[config.mk]
export PLATFORM = ihp-sg13g2
export DESIGN_NAME = jk_cmd_sequencer
export DESIGN_NICKNAME = d
export VERILOG_FILES = /design/src/rtl/jk_cmd_sequencer.sv
export SDC_FILE = /design/constraint.sdc
export NUM_CORES = 1
export LEC_CHECK = 0
export BUFFER_PORTS_ARGS = -buffer_cell sg13g2_buf_2
export CAP_MARGIN = 30
export CORE_MARGIN = 30
export CORE_UTILIZATION = 53
export CTS_CLUSTER_DIAMETER = 30
export DETAILED_ROUTE_END_ITERATION = 8
export HOLD_SLACK_MARGIN = 0.05
export PLACE_DENSITY_LB_ADDON = 0.08
export SLEW_MARGIN = 20
export SYNTH_ARGS = -nofsm -noshare
export SYNTH_HDL_FRONTEND = slang
export SYNTH_SLANG_ARGS = --single-unit
[constraint.sdc]
create_clock -name clk -period 1.3 [get_ports clk]
set_clock_uncertainty 0.2 [all_clocks]
set_input_delay 0.065 -clock clk [delete_from_list [all_inputs] [get_ports clk]]
set_output_delay 0.065 -clock clk [all_outputs]
set_load 0.01 [all_outputs]
[src/rtl/jk_cmd_sequencer.sv]
// rtl/jk_cmd_sequencer.sv - FIFO-buffered SET/RESET/TOGGLE/HOLD command sequencer driving a JK flip-flop bank.
// Optional JK_CMD_SEQUENCER_SHADOW_EN adds q_model, a shadow of the downstream Q values.
module jk_cmd_sequencer #(
  parameter int WIDTH = 4,
  parameter int DEPTH = 4,
  parameter int CNT_W = 4
) (
  input  logic             clk,
  input  logic             async_reset_n,
  input  logic             cmd_valid,
  output logic             cmd_ready,
  input  logic [1:0]       cmd_op,
  input  logic [WIDTH-1:0] cmd_mask,
  input  logic [CNT_W-1:0] cmd_rep,
  output logic [WIDTH-1:0] j,
  output logic [WIDTH-1:0] k,
  output logic             busy,
`ifdef JK_CMD_SEQUENCER_SHADOW_EN
  output logic [WIDTH-1:0] q_model,
`endif
  output logic             done
);

  localparam int AW = $clog2(DEPTH);

  localparam logic [1:0] OP_HOLD   = 2'b00;
  localparam logic [1:0] OP_SET    = 2'b01;
  localparam logic [1:0] OP_RESET  = 2'b10;
  localparam logic [1:0] OP_TOGGLE = 2'b11;

  typedef enum logic {IDLE, ISSUE} state_e;

  state_e           state_q, state_d;
  logic [1:0]       op_q, op_d;
  logic [WIDTH-1:0] mask_q, mask_d;
  logic [CNT_W-1:0] rem_q, rem_d;
  logic [WIDTH-1:0] j_q, j_d, k_q, k_d;

  logic [1:0]       fifo_op_q   [DEPTH];
  logic [WIDTH-1:0] fifo_mask_q [DEPTH];
  logic [CNT_W-1:0] fifo_rep_q  [DEPTH];
  logic [AW:0]      wr_ptr_q, rd_ptr_q;

  logic fifo_empty, fifo_full, push, pop;

  // The extra pointer bit separates full (wrap bits differ) from empty (pointers equal).
  assign fifo_empty = (wr_ptr_q == rd_ptr_q);
  assign fifo_full  = (wr_ptr_q[AW] != rd_ptr_q[AW]) &&
                      (wr_ptr_q[AW-1:0] == rd_ptr_q[AW-1:0]);
  assign cmd_ready  = !fifo_full;
  assign push       = cmd_valid && !fifo_full;
  assign pop        = !fifo_empty && ((state_q == IDLE) || (rem_q == '0));

  always_ff @(posedge clk) begin
    if (push) begin
      fifo_op_q[wr_ptr_q[AW-1:0]]   <= cmd_op;
      fifo_mask_q[wr_ptr_q[AW-1:0]] <= cmd_mask;
      fifo_rep_q[wr_ptr_q[AW-1:0]]  <= cmd_rep;
    end
  end

  always_ff @(posedge clk or negedge async_reset_n) begin
    if (!async_reset_n) begin
      wr_ptr_q <= '0;
      rd_ptr_q <= '0;
    end else begin
      if (push) wr_ptr_q <= wr_ptr_q + {{AW{1'b0}}, 1'b1};
      if (pop)  rd_ptr_q <= rd_ptr_q + {{AW{1'b0}}, 1'b1};
    end
  end

  always_ff @(posedge clk or negedge async_reset_n) begin
    if (!async_reset_n) begin
      state_q <= IDLE;
    end else begin
      state_q <= state_d;
    end
  end

  always_comb begin
    state_d = state_q;
    case (state_q)
      IDLE:    if (!fifo_empty) state_d = ISSUE;
      ISSUE:   if ((rem_q == '0) && fifo_empty) state_d = IDLE;
      default: state_d = IDLE;
    endcase
  end

  // Active command: reload on pop, otherwise count down the remaining repeats.
  always_comb begin
    op_d   = op_q;
    mask_d = mask_q;
    rem_d  = rem_q;
    if (pop) begin
      op_d   = fifo_op_q[rd_ptr_q[AW-1:0]];
      mask_d = fifo_mask_q[rd_ptr_q[AW-1:0]];
      rem_d  = fifo_rep_q[rd_ptr_q[AW-1:0]];
    end else if ((state_q == ISSUE) && (rem_q != '0)) begin
      rem_d  = rem_q - {{(CNT_W-1){1'b0}}, 1'b1};
    end
  end

  always_comb begin
    j_d = '0;
    k_d = '0;
    if (state_d == ISSUE) begin
      case (op_d)
        OP_SET:    j_d = mask_d;
        OP_RESET:  k_d = mask_d;
        OP_TOGGLE: begin
          j_d = mask_d;
          k_d = mask_d;
        end
        OP_HOLD:   ;
        default:   ;
      endcase
    end
    busy = (state_q == ISSUE) || !fifo_empty;
    done = (state_q == ISSUE) && (rem_q == '0) && fifo_empty;
  end

  always_ff @(posedge clk or negedge async_reset_n) begin
    if (!async_reset_n) begin
      op_q   <= OP_HOLD;
      mask_q <= '0;
      rem_q  <= '0;
      j_q    <= '0;
      k_q    <= '0;
    end else begin
      op_q   <= op_d;
      mask_q <= mask_d;
      rem_q  <= rem_d;
      j_q    <= j_d;
      k_q    <= k_d;
    end
  end

  assign j = j_q;
  assign k = k_q;

`ifdef JK_CMD_SEQUENCER_SHADOW_EN
  logic [WIDTH-1:0] shadow_q, shadow_d;

  // Mirrors what the downstream flip-flops will capture from the registered j/k.
  always_comb begin
    shadow_d = shadow_q;
    for (int i = 0; i < WIDTH; i++) begin
      case ({j_q[i], k_q[i]})
        2'b10:   shadow_d[i] = 1'b1;
        2'b01:   shadow_d[i] = 1'b0;
        2'b11:   shadow_d[i] = ~shadow_q[i];
        default: shadow_d[i] = shadow_q[i];
      endcase
    end
  end

  always_ff @(posedge clk or negedge async_reset_n) begin
    if (!async_reset_n) begin
      shadow_q <= '0;
    end else begin
      shadow_q <= shadow_d;
    end
  end

  assign q_model = shadow_q;
`endif

endmodule
==> metrics.csv <==
metric,value,unit
vias in the first global route,2011,
"Area growth, synth to finish",29.6,%
Clock Latency Late Sink,0.33,ns
CTS H-Tree Depth,4,
First-pass DRT Iterations,4,
final worst slack,-0.0679,ns
Antenna Violating Nets Remaining,0,
mapped cell area,5280,sq um
dpl cells,293,
Non-Filler Instances,354,
"area leader, netlist",dfrbpq_1,
final-report hold violation count,0,
initial antenna violation count,0,
status,"finished, violations left",
P_leak,0.233,uW
Power Dens Cells,1300,nW/um^2
worst r2r src,wr_ptr_q[2],
power consumption,8890,uW
maximum capacitance violations,0,
total CTS buffers,17,
vias per cell,5.32,
Ports,24,
Die ar.,25500,sq um
n_taps,0,
Worst-Margin Slew,0.240,ns
Post-Syn Instances,208,
GRT Util Overall,0.0459,
Tmin final,1.37,ns
reg2reg path depth,7,
Final Max Slew Viols,0,
Filler Cells Inserted,452,
worst vdd ir,7.52,mV
Die X,160,um
WL Metal3,3660,um
Core ar.,9770,sq um
Mapped Avg Cell Area,25.4,sq um
GPL Wtd Cong,0.486,
multi-input logic area,1930,sq um
# rows,26,
DR WL/cell,23.7,um
Clock Path Buffers,2,
Root Driver,buf_4,
hpwl dp,5810,um
total gr overflow,0,
CTS tree,built,
Cell variety after synth,25,
DR vias,1883,
failing checks,"fanout limit, setup timing",
Port Buf Inserts,23,
Seq cells post-synth,65,
drt first-iter violations,70,
pre-CTS setup slack,0.00562,ns
RSZ-0062 raised after global routing,yes,
Sequential Area,3190,sq um
Synth Warn #,1,
Vert. Die Dim,160,um
Startpoint Class,flop,
Tcrit/Tclk final,1.05,
Worst R2R Setup Slack,-0.07,ns
pins over their fanout limit,1,
setup TNS,-2.09,ns
reg2reg end,fifo_mask_q[3][1],
clock tree sinks,65,
"top cells by area, synth","dfrbpq_1 60%, mux2_1 16%, mux4_1 7.2%",
"critical path fanouts, max",7,
Metal4 Wirelength,12,um
number of diodes,0,
Synth top area share,0.603,
first-pass GRT wire length,13000,um
worst hold path class,flop to flop,
post-synthesis sequential area ratio,0.603,
wl on Metal2,4700,um
Setup crit start,wr_ptr_q[2],
CTS clock-pin slew for the worst setup and hold paths,0.03,ns
CP arrival,1.37,ns
initial core utilization,0.541,
critical path required time,1.31,ns
DRC,0,
worst rel slew slack,0.904,
final WL,8370,um
Final Setup Violations,54,
share of cells above drive strength 1,0.198,
Worst setup endpoint,fifo_mask_q[3][1],
WS Path Type,flop to flop,
Post-layout nets,354,
Crit. End Element,flop,
Fmax,0.731,GHz
largest net degree at the start of global routing,17,
==> critical path, cell delays in order (launching register included) <==
cell	delay, ns
dfrbpq_2	0.19
xnor2_1	0.11
buf_1	0.09
nand3b_1	0.16
buf_1	0.12
nand4_1	0.06
buf_4	0.14
mux2_1	0.17
==> cells in the mapped netlist <==
cell type / n
a21oi_1: 3
a22oi_1: 1
and2_1: 1
buf_1: 3
buf_2: 2
buf_4: 1
buf_8: 4
dfrbpq_1: 65
inv_1: 4
mux2_1: 46
mux4_1: 10
nand2_1: 13
nand2_2: 1
nand2b_1: 3
nand3_1: 12
nand3b_1: 2
nand4_1: 3
nor2_1: 4
nor2b_1: 2
nor4_2: 1
o21ai_1: 13
or2_1: 3
or3_1: 1
tiehi: 1
xnor2_1: 9
==> flip-flops by register name, indices dropped and copies added (netlist names), 4 cells and up <==
register     flops
rem_q            4
k                4
fifo_mask_q     16
fifo_rep_q      16
mask_q           4
fifo_op_q        8
j                4
==> layer usage <==
metal,track usage,part of all wire
Metal5,0,0
Metal4,0,0.0014
Metal3,0.0766,0.44
Metal2,0.110,0.56
==> layout by cell type (no fill, tap or decap) <==
master / n
nor2b_1: 2
nand4_1: 3
and2_1: 1
dlygate4sd3_1: 12
or3_1: 1
nand3_1: 12
nor4_2: 1
nor2_1: 3
buf_1: 29
xnor2_1: 9
buf_4: 4
nand2_1: 11
inv_1: 19
dfrbpq_1: 61
nand2_2: 3
mux2_1: 46
dfrbpq_2: 4
nand3b_1: 2
mux4_1: 10
tiehi: 40
a22oi_1: 1
nand2b_1: 3
a21oi_1: 3
buf_2: 33
nor2_2: 1
or2_1: 3
buf_8: 24
o21ai_1: 13
==> worst min-delay path by stage <==
| stage | from | to | slack [ns] | cells after the start |
|---|---|---|---|---|
| 2_1_floorplan | async_reset_n | j[0] | -0.04 | 0 |
| 3_3_place_gp | cmd_op[1] | fifo_op_q[1][1] | 0.08 | 2 |
| 3_5_place_dp | cmd_mask[3] | fifo_mask_q[2][3] | 0.08 | 2 |
| 5_1_grt | async_reset_n | mask_q[1] | 0.1 | 2 |
| 6_report | mask_q[0] | k[0] | 0.10 | 2 |
| 4_1_cts | mask_q[0] | j[0] | 0.10 | 2 |
==> power by group <==
part	switching, uW	internal [uW]	total [uW]
sequential	337	4070	4410
clock	583	959	1540
combinational	1180	1760	2940
total	2100	6790	8890
==> cell families (layout without fill, tap and decap cells) <==
group,after synthesis,count (layout),share of synthesized area
and+or+nand+nor,46,46,0.0790
buffers and inverters,14,121,0.0323
muxes,56,56,0.230
xor gates and xnor gates,9,9,0.0247
AOI/OAI and AO/OA,17,17,0.0295
DFF,65,65,0.603
other,1,40,0.00137
==> final cells by class <==
type	count	area share
clock buffers	17	0.0572
multi-input cells	128	0.282
tie cells	40	0.0424
clock inverters	15	0.0119
flip-flops and latches	65	0.466
repair buffers	85	0.137
inverters	4	0.00318
==> repair_timing <==
action / in CTS / in global routing
endpoints found under the hold margin: 68 / 0
hold buffers: 12 / 0
endpoints found under the setup margin: 8 / 59
resized for setup: 4 / 17
pin swaps: 5 / 12
setup buffers: 5 / 13
==> per-stage QoR <==
step / util / instance area (sq um) / hold slack [ns]
after floorplan: - / 5560 / -0.0380
after global placement: 0.611 / 5970 / 0.0837
after detailed placement: 0.611 / 5970 / 0.0844
after CTS: 0.684 / 6680 / 0.103
after global routing: 0.701 / 6850 / 0.0995
final: 0.701 / 6850 / 0.102
Note: power is estimated with default switching activity, not from simulation.
